`config.mk`:
```
export PLATFORM = asap7
export DESIGN_NAME = fetch_unit
export DESIGN_NICKNAME = d
export VERILOG_FILES = /design/src/rtl/cpu_pkg.sv /design/src/rtl/fetch_fifo.sv /design/src/rtl/fetch_unit.sv
export SDC_FILE = /design/constraint.sdc
export NUM_CORES = 1
export LEC_CHECK = 0
export ABC_AREA = 1
export ABC_CLOCK_PERIOD_IN_PS = 605
export BUFFER_PORTS_ARGS = -buffer_cell BUFx2_ASAP7_75t_R
export CAP_MARGIN = 20
export CORE_UTILIZATION = 50
export CORNER = WC
export CTS_CLUSTER_DIAMETER = 25
export DETAILED_ROUTE_END_ITERATION = 8
export PLACE_DENSITY = 0.81
export SLEW_MARGIN = 30
export SYNTH_ARGS = -nofsm -noshare
export SYNTH_HDL_FRONTEND = slang
export SYNTH_SLANG_ARGS = --single-unit
```
`constraint.sdc`:
```
# times in ps, capacitances in fF
create_clock -name clk -period 605 [get_ports clk]
set_input_delay 30.25 -clock clk [delete_from_list [all_inputs] [get_ports clk]]
set_output_delay 30.25 -clock clk [all_outputs]
set_load 1 [all_outputs]
```
`src/rtl/cpu_pkg.sv`:
```
// rtl/cpu_pkg.sv - shared fetch-path defaults and the inflight response state encoding.
package cpu_pkg;
   localparam int          CPU_ADDR_W   = 32;
   localparam int          CPU_INST_W   = 32;
   localparam logic [31:0] CPU_RESET_PC = 32'h0000_0000;
   localparam logic [31:0] CPU_PC_STEP  = 32'd4;

   typedef enum logic [1:0] {
      INFL_IDLE,
      INFL_PENDING,
      INFL_SQUASHED
   } inflight_e;
endpackage

```
`src/rtl/fetch_fifo.sv`:
```
// rtl/fetch_fifo.sv - DEPTH-entry synchronous prefetch FIFO with push/pop/flush and occupancy.
module fetch_fifo #(
   parameter int W     = 64,
   parameter int DEPTH = 2
) (
   input  logic                       clk,
   input  logic                       rst,
   input  logic                       push_i,
   input  logic [W-1:0]               push_data_i,
   input  logic                       pop_i,
   input  logic                       flush_i,
   output logic [W-1:0]               head_o,
   output logic [$clog2(DEPTH):0]     count_o,
   output logic                       full_o,
   output logic                       empty_o
);
   localparam int AW = $clog2(DEPTH);
   localparam int CW = AW + 1;

   logic [W-1:0]  mem_q [DEPTH];
   logic [AW-1:0] wr_ptr_q, wr_ptr_d;
   logic [AW-1:0] rd_ptr_q, rd_ptr_d;
   logic [CW-1:0] count_q, count_d;

   always_comb begin
      wr_ptr_d = wr_ptr_q;
      rd_ptr_d = rd_ptr_q;
      count_d  = count_q;
      if (flush_i) begin
         wr_ptr_d = '0;
         rd_ptr_d = '0;
         count_d  = '0;
      end else begin
         if (push_i) wr_ptr_d = wr_ptr_q + 1'b1;
         if (pop_i)  rd_ptr_d = rd_ptr_q + 1'b1;
         count_d = count_q + CW'(push_i) - CW'(pop_i);
      end
   end

   always_ff @(posedge clk) begin
      if (rst) begin
         wr_ptr_q <= '0;
         rd_ptr_q <= '0;
         count_q  <= '0;
      end else begin
         wr_ptr_q <= wr_ptr_d;
         rd_ptr_q <= rd_ptr_d;
         count_q  <= count_d;
      end
   end

   // Payload storage needs no reset: it is only observed through a non-empty head.
   always_ff @(posedge clk) begin
      if (push_i && !flush_i) mem_q[wr_ptr_q] <= push_data_i;
   end

   assign head_o  = mem_q[rd_ptr_q];
   assign count_o = count_q;
   assign full_o  = (count_q == CW'(DEPTH));
   assign empty_o = (count_q == '0);
endmodule

```
`src/rtl/fetch_unit.sv`:
```
// rtl/fetch_unit.sv - fetch stage: owns the PC, issues imem reads, buffers words for the decoder.
module fetch_unit
   import cpu_pkg::*;
#(
   parameter int                ADDR_W   = CPU_ADDR_W,
   parameter int                INST_W   = CPU_INST_W,
   parameter int                DEPTH    = 2,
   parameter logic [ADDR_W-1:0] RESET_PC = CPU_RESET_PC,
   parameter logic [ADDR_W-1:0] PC_STEP  = CPU_PC_STEP
) (
   input  logic              clk,
   input  logic              rst,
   input  logic              fetch_en,
   input  logic              redirect_valid,
   input  logic [ADDR_W-1:0] redirect_pc,
   output logic              imem_req,
   output logic [ADDR_W-1:0] imem_addr,
   input  logic [INST_W-1:0] imem_rdata,
   output logic              inst_valid,
   input  logic              inst_ready,
   output logic [INST_W-1:0] inst_data,
   output logic [ADDR_W-1:0] inst_pc,
   output logic [ADDR_W-1:0] inst_pc_next
);
   localparam int CW = $clog2(DEPTH) + 1;

   logic [ADDR_W-1:0] pc_q, pc_d;
   logic [ADDR_W-1:0] infl_pc_q, infl_pc_d;
   inflight_e         infl_q, infl_d, infl_now;

   logic [CW-1:0]            fifo_count;
   logic                     fifo_full, fifo_empty;
   logic [INST_W+ADDR_W-1:0] fifo_head;
   logic                     push, pop, issue;
   logic [CW:0]              demand;

   assign pop = !fifo_empty && inst_ready;

   // A redirect in the arrival cycle turns the pending response into a squashed one.
   assign infl_now = (infl_q == INFL_PENDING && redirect_valid) ? INFL_SQUASHED : infl_q;
   assign push     = (infl_now == INFL_PENDING);

   always_comb begin
      demand = {1'b0, fifo_count} + (CW+1)'(infl_q != INFL_IDLE) - (CW+1)'(pop);
      issue  = !rst && fetch_en && !redirect_valid && (demand < (CW+1)'(DEPTH));

      pc_d      = pc_q;
      infl_pc_d = infl_pc_q;
      infl_d    = issue ? INFL_PENDING : INFL_IDLE;
      if (redirect_valid) begin
         pc_d = redirect_pc;
      end else if (issue) begin
         pc_d      = pc_q + PC_STEP;
         infl_pc_d = pc_q;
      end
   end

   always_ff @(posedge clk) begin
      if (rst) begin
         pc_q      <= RESET_PC;
         infl_pc_q <= '0;
         infl_q    <= INFL_IDLE;
      end else begin
         pc_q      <= pc_d;
         infl_pc_q <= infl_pc_d;
         infl_q    <= infl_d;
      end
   end

   fetch_fifo #(
      .W     (INST_W + ADDR_W),
      .DEPTH (DEPTH)
   ) u_fifo (
      .clk         (clk),
      .rst         (rst),
      .push_i      (push),
      .push_data_i ({imem_rdata, infl_pc_q}),
      .pop_i       (pop),
      .flush_i     (redirect_valid),
      .head_o      (fifo_head),
      .count_o     (fifo_count),
      .full_o      (fifo_full),
      .empty_o     (fifo_empty)
   );

   assert property (@(posedge clk) disable iff (rst) !(push && fifo_full && !pop));

   assign imem_req     = issue;
   assign imem_addr    = pc_q;
   assign inst_valid   = !fifo_empty;
   assign inst_data    = fifo_empty ? '0 : fifo_head[INST_W+ADDR_W-1:ADDR_W];
   assign inst_pc      = fifo_empty ? '0 : fifo_head[ADDR_W-1:0];
   assign inst_pc_next = fifo_empty ? '0 : fifo_head[ADDR_W-1:0] + PC_STEP;
endmodule
```
==> results of run 1 <==
-- power breakdown --
| part | total (W) | internal, W | switching (W) |
|---|---|---|---|
| logic | 0.000168 | 0.0000902 | 0.0000760 |
| registers | 0.000377 | 0.000350 | 0.0000262 |
| clock network | 0.000245 | 0.000131 | 0.000114 |
-- cells by family (layout without fill, tap and decap cells) --
logic type      count (synthesis)  after routing  synth area share
simple gates                  482            482            0.2823
flops                         198            198            0.3622
compound gates                409            409            0.2683
buf+inv                       213            689           0.08022
xor+xnor                        7              7          0.007043
-- metal layers --
metal  part of all wire  vias to the layer above  global-route usage
M3                 0.48                      792              0.2253
M5                0.024                        0             0.02321
M7                    0                        -                   0
M6                    0                        0                   0
M4                 0.12                      104             0.03294
M1                    -                     5147                   -
M2                 0.37                     6809              0.2580
-- state kept, by name, indices dropped and copies added, names as in the netlist, named ones only --
signal	cells
u_fifo.mem_q	128
imem_addr	32
infl_pc_q	32
u_fifo.count_o	2
infl_q	1
u_fifo.rd_ptr_q	1
u_fifo.wr_ptr_q	1
-- cell usage after synthesis --
cell | instances | area (sq um)
BUFx12f | 4 | 1.050
AO21x1 | 138 | 12.07
OA21x2 | 120 | 12.25
NAND3x1 | 22 | 3.528
INVx1 | 126 | 5.511
XOR2x2 | 7 | 1.123
OA211x2 | 1 | 0.1166
NOR3x1 | 6 | 0.9623
BUFx3 | 7 | 0.6124
AOI22x1 | 18 | 2.624
BUFx6f | 2 | 0.2916
OR3x1 | 11 | 0.9623
AO22x1 | 1 | 0.1312
OR2x2 | 3 | 0.2624
NOR2x1 | 220 | 19.25
AOI211x1 | 5 | 0.8748
INVx4 | 1 | 0.08748
AND4x1 | 2 | 0.2041
OAI21x1 | 59 | 6.882
DFFHQNx1 | 198 | 57.74
AOI21x1 | 65 | 7.582
AND2x2 | 29 | 2.537
NAND2x2 | 9 | 1.312
BUFx2 | 67 | 4.884
INVx2 | 6 | 0.3499
AND3x1 | 19 | 1.662
NOR2x2 | 4 | 0.5832
NAND2x1 | 157 | 13.73
AO32x1 | 2 | 0.2333
-- metrics by stage --
stage          hold WS [ps]  cell area (sq um)  std cells  power (W)
3_3_place_gp          67.51              173.2       1583  0.0005096
4_1_cts               1.331              202.2       1897  0.0007861
2_1_floorplan         39.83              159.4       1309  0.0004872
6_report              6.324              204.9       1915  0.0007899
5_1_grt              0.5498              204.9       1915  0.0008100
3_5_place_dp          67.96              174.2       1587  0.0005126
-- final timing paths --
| path | to | slack (ps) |
|---|---|---|
| worst max register to register | imem_addr[16] | 42 |
| worst min register to register | u_fifo.mem_q[0][8] | 96 |
| worst min-delay path | imem_addr[26] | 6 |
| worst max-delay path | inst_pc_next[19] | -53 |
-- layout make-up --
cell class                 count  area [sq um]
clock inverter                10         1.196
timing repair buffer         524         40.56
fill                        1427         107.8
multi-input combinational    898         90.94
tap                          130         3.791
sequential                   198         57.77
clock buffer                  22         4.534
inverter                     133         6.124
-- what timing repair did --
action,CTS,global route
endpoints found under the setup margin,27,59
gates resized for setup,50,29
cloned,3,0
endpoints found under the hold margin,103,1
pin swaps,44,28
hold buffers,236,1
setup buffers,39,15
-- worst max-delay path: cells and delay by family (launching register included) --
kind	cells	cell delay (ps)
flops	1	138
simple gates	7	206
buf+inv	3	121
compound gates	1	32
==> reports/results.ini, run 1 <==
[run_status]
status = finished with violations
violations = negative setup slack

[sta]
finalCritPeriodShare = 1.088
worstMarginPinSlew_ps = 207.8
finalWorstSetupSlack_ps = -53.21
setup_viol = 24
min_period_ps = 658.2
hold_violations = 0
finalSetupTns_ps = -821.8
grt_setup_unrepaired = yes
drv_slew = 0
fmax_mhz = 1519
fin_worst_skew_ps = 9.839
slew_headroom = 0.3508

[routing]
wl_m4_um = 429
post_drt_wl_per_cell_um = 1.905
drtPass1Iterations = 4
totalWireLength_mm = 3.649
via_per_inst = 6.711
vias = 12850
routed-wl-m3_mm = 1.767
wl_m2_mm = 1.362
drcViolationCount = 0
drt-initial-drc-count = 278
drtAntennaViolNets = 0

[setup_path]
start_kind = register
r2r_start = u_fifo.count_o[1]
r2r_cells = 9
critPathKind = reg2out
crit_chain = BUFx6f, NAND2x1, OAI21x1, NOR2x1, NAND2x1, NOR2x1, NAND2x2, BUFx2, OR3x1, NAND2x1, BUFx2
worstPathArrival_ps = 628
cp_max_fo = 8
cp-end-kind = output pin
crit_slowest_cell = DFFHQNx3
worst_path_most_repeated_cell = NAND2x1
required_ps = 575
slowest_delay_ps = 138

[grt]
grt_max_degree = 53
grt_pass1_vias = 11970
grt_overflow = 0
grt_pass1_wl_mm = 5.696
track_usage = 0.1110

[yosys]
synth_warnings = 1
synth_seq_cells = 198
yosysSeqAreaShare = 0.3622
synthesis.nets = 1378
synth_cell_types = 29
syn_area_per_cell_sq_um = 0.1218
synth_area_sq_um = 159.4
syn_inst = 1309

[clocking]
cts.sinks = 198
path_clk_slew_ps = 29
cts_buffers = 17
cts_buffer_depth = 2
cts_tree = built
insertion_delay_ps = 129
root_buffer = BUFx4
h-tree-depth = 4

[finish]
area_growth_pct = 28.55
fin_util = 0.6552
final_common_cell = BUFx2
final_cell_mix = 473 x BUFx2, 211 x NOR2x1, 197 x DFFHQNx1, 145 x NAND2x1, 138 x AO21x1
diodes = 0
nets = 1841
final_layout_size_suffix_gt1_frac = 0.4319

[floorplan]
die_w_um = 19.86
dieArea_sq_um = 394.2
rows = 65
core_sq_um = 312.7
ioPinCount = 199
dieHeight_um = 19.86
initial_utilization = 0.5097

[placed_design]
dpl.hpwl_mm = 2.460
post-place-ws_ps = 43.80
gp_congestion = 0.5692
io_buffer_count = 198

[hold_path]
hold_class = in2reg
min_delay_path_depth = 6
min_from = redirect_pc[26]

[pwr]
leakagePower_nw = 2656
ir_drop_uv = 1817
power.density_nw_per_um2 = 3855

[run]
maxCapViolations = 0

No activity file was read; power rests on OpenSTA's default activity.
==> run 2, diff against run 1 <==
Settings changed: PLACE_DENSITY 0.81 to 0.73.
==> reports/results.ini, run 2 (same netlist as run 1, synthesis figures left out) <==
[grt]
grt_overflow = 0
grt_pass1_vias = 11660
grt_max_degree = 43
grt_pass1_wl_mm = 5.585
track_usage = 0.1089

[clocking]
cts_buffers = 17
path_clk_slew_ps = 28
h-tree-depth = 4
cts_tree = built
insertion_delay_ps = 129
root_buffer = BUFx4
cts_buffer_depth = 2
cts.sinks = 198

[routing]
drtAntennaViolNets = 0
drcViolationCount = 0
drtPass1Iterations = 3
post_drt_wl_per_cell_um = 1.857
via_per_inst = 6.603
vias = 12610
drt-initial-drc-count = 257
totalWireLength_mm = 3.545

[setup_path]
reg2reg_slack_ps = 116
required_ps = 575
worst_path_most_repeated_cell = NAND2x1
path_depth = 12
cp_max_fo = 11
slowest_delay_ps = 115
start_kind = register
crit_slowest_cell = DFFHQNx3
crit_chain = BUFx6f, BUFx12f, NAND2x1, OAI21x1, NOR2x1, NAND2x1, NOR2x1, NAND2x2, BUFx2, OAI21x1, NAND2x1, BUFx2
worstPathArrival_ps = 610
cp_num_buf_inv = 4
r2r_start = imem_addr[5]
critPathKind = reg2out
cp-end-kind = output pin
cp_top_family = simple AND/OR/NAND/NOR gates
r2r_cells = 9
worstReg2RegEnd = imem_addr[27]

[finish]
final.fill_count = 1596
largest_register_ffs = 128
final_common_cell = BUFx2
area_growth_pct = 29.18
final_layout_size_suffix_gt1_frac = 0.4250
diodes = 0
nets = 1835
regMostFlops = u_fifo.mem_q
fin_util = 0.6584
final_cell_mix = 464 x BUFx2, 213 x NOR2x1, 197 x DFFHQNx1, 149 x NAND2x1, 138 x AO21x1

[sta]
hold_violations = 0
slew_headroom = 0.3413
min_period_ps = 640.6
drv_slew = 0
setup_viol = 20
worstMarginPinSlew_ps = 210.8
grt_setup_unrepaired = yes
finalWorstSetupSlack_ps = -35.63
finalCritPeriodShare = 1.059
fmax_mhz = 1561
finalSetupTns_ps = -545.2
fin_worst_skew_ps = 10.29

[floorplan]
rows = 65
core_sq_um = 312.7
dieArea_sq_um = 394.2
initial_utilization = 0.5097
ioPinCount = 199
die_w_um = 19.86
dieHeight_um = 19.86

[pwr]
p_sw_w = 0.0002198
leakagePower_nw = 2667
power.density_nw_per_um2 = 3962
seq_power_share = 0.461
clock_power_share = 0.334
pwr-share-comb = 0.205
intPower_w = 0.0005935
p_sw_frac = 0.2694
ir_drop_uv = 1853

[placed_design]
io_buffer_count = 198
gp_congestion = 0.5616
dpl.hpwl_mm = 2.457

[run]
maxCapViolations = 0

[run_status]
status = finished with violations
violations = negative setup slack

[hold_path]
hold_class = in2reg
min_delay_path_depth = 6
hold-path-endpoint = imem_addr[26]
min_from = redirect_pc[26]

## run 2: cell count changes in the layout (fill, tap and decap cells not counted), moves of 3 or more
cell and delta:
INVx5 -3, NAND2x1 +4, BUFx24 +3, INVx2 -3
CKINVDCx5p33 +3, BUFx2 -9, INVx1 +3, NAND2x2 -3
BUFx3 -3
## run 2: metrics by stage
| stage | hold slack [ps] | power, W | setup WS (ps) | cell area, sq um | std cells |
|---|---|---|---|---|---|
| after floorplan | 39.83 | 0.0004872 | 141.5 | 159.4 | 1309 |
| after global placement | 67.35 | 0.0005105 | 45.03 | 173.9 | 1590 |
| after detailed placement | 68.21 | 0.0005122 | 40.20 | 174.1 | 1592 |
| after CTS | 1.689 | 0.0008133 | -36.01 | 203.3 | 1895 |
| after global routing | 0.2106 | 0.0008378 | -63.96 | 205.9 | 1909 |
| final | 5.357 | 0.0008159 | -35.63 | 205.9 | 1909 |
## run 2: timing repair
action / CTS / global route
setup endpoints to repair: 27 / 28
hold buffers: 222 / 1
cloned: 6 / 1
setup buffers: 43 / 8
resized for setup: 43 / 22
pin swaps: 50 / 11
hold endpoints to repair: 104 / 4
## run 2: power by group through the flow
stage / registers (W) / logic (W) / clock network (W)
floorplan: 0.000383 / 0.000104 / 0
global placement: 0.000385 / 0.000125 / 0
detailed placement: 0.000386 / 0.000126 / 0
CTS: 0.000376 / 0.000163 / 0.000275
global route: 0.000378 / 0.000175 / 0.000285
finish: 0.000376 / 0.000167 / 0.000273
## run 2: worst max-delay path by stage
stage | from | endpoint | slack, ps
detailed placement | register | inst_pc_next[25] | 40
finish | register | inst_pc_next[19] | -36
CTS | register | inst_pc_next[23] | -36
global placement | register | inst_pc_next[25] | 45
floorplan | register | inst_pc_next[24] | 141
global route | register | inst_pc_next[19] | -64
## run 2: per-layer routing
metal  routed length [um]  share of wire  GRT usage
M2                   1404           0.40     0.2638
M3                   1665           0.47     0.2142
M4                    384           0.11    0.02993
M5                     90          0.025    0.02279
M6                      0              0          0
M7                      0              0          0
## run 2: worst min-delay path, cell delays in order
cell and delay, ps:
BUFx2 23, BUFx2 26, BUFx2 27, AOI22x1 12
BUFx2 25, AOI21x1 12
## run 2: layout make-up
type / count / area, sq um / area share
Clock buffer: 22 / 5.190 / 0.02521
Sequential cell: 198 / 57.77 / 0.2805
Multi-Input combinational cell: 899 / 90.79 / 0.4409
Inverter: 133 / 6.094 / 0.02960
Timing Repair Buffer: 517 / 40.42 / 0.1963
Clock inverter: 10 / 1.866 / 0.009063
Tap cell: 130 / 3.791 / 0.01841
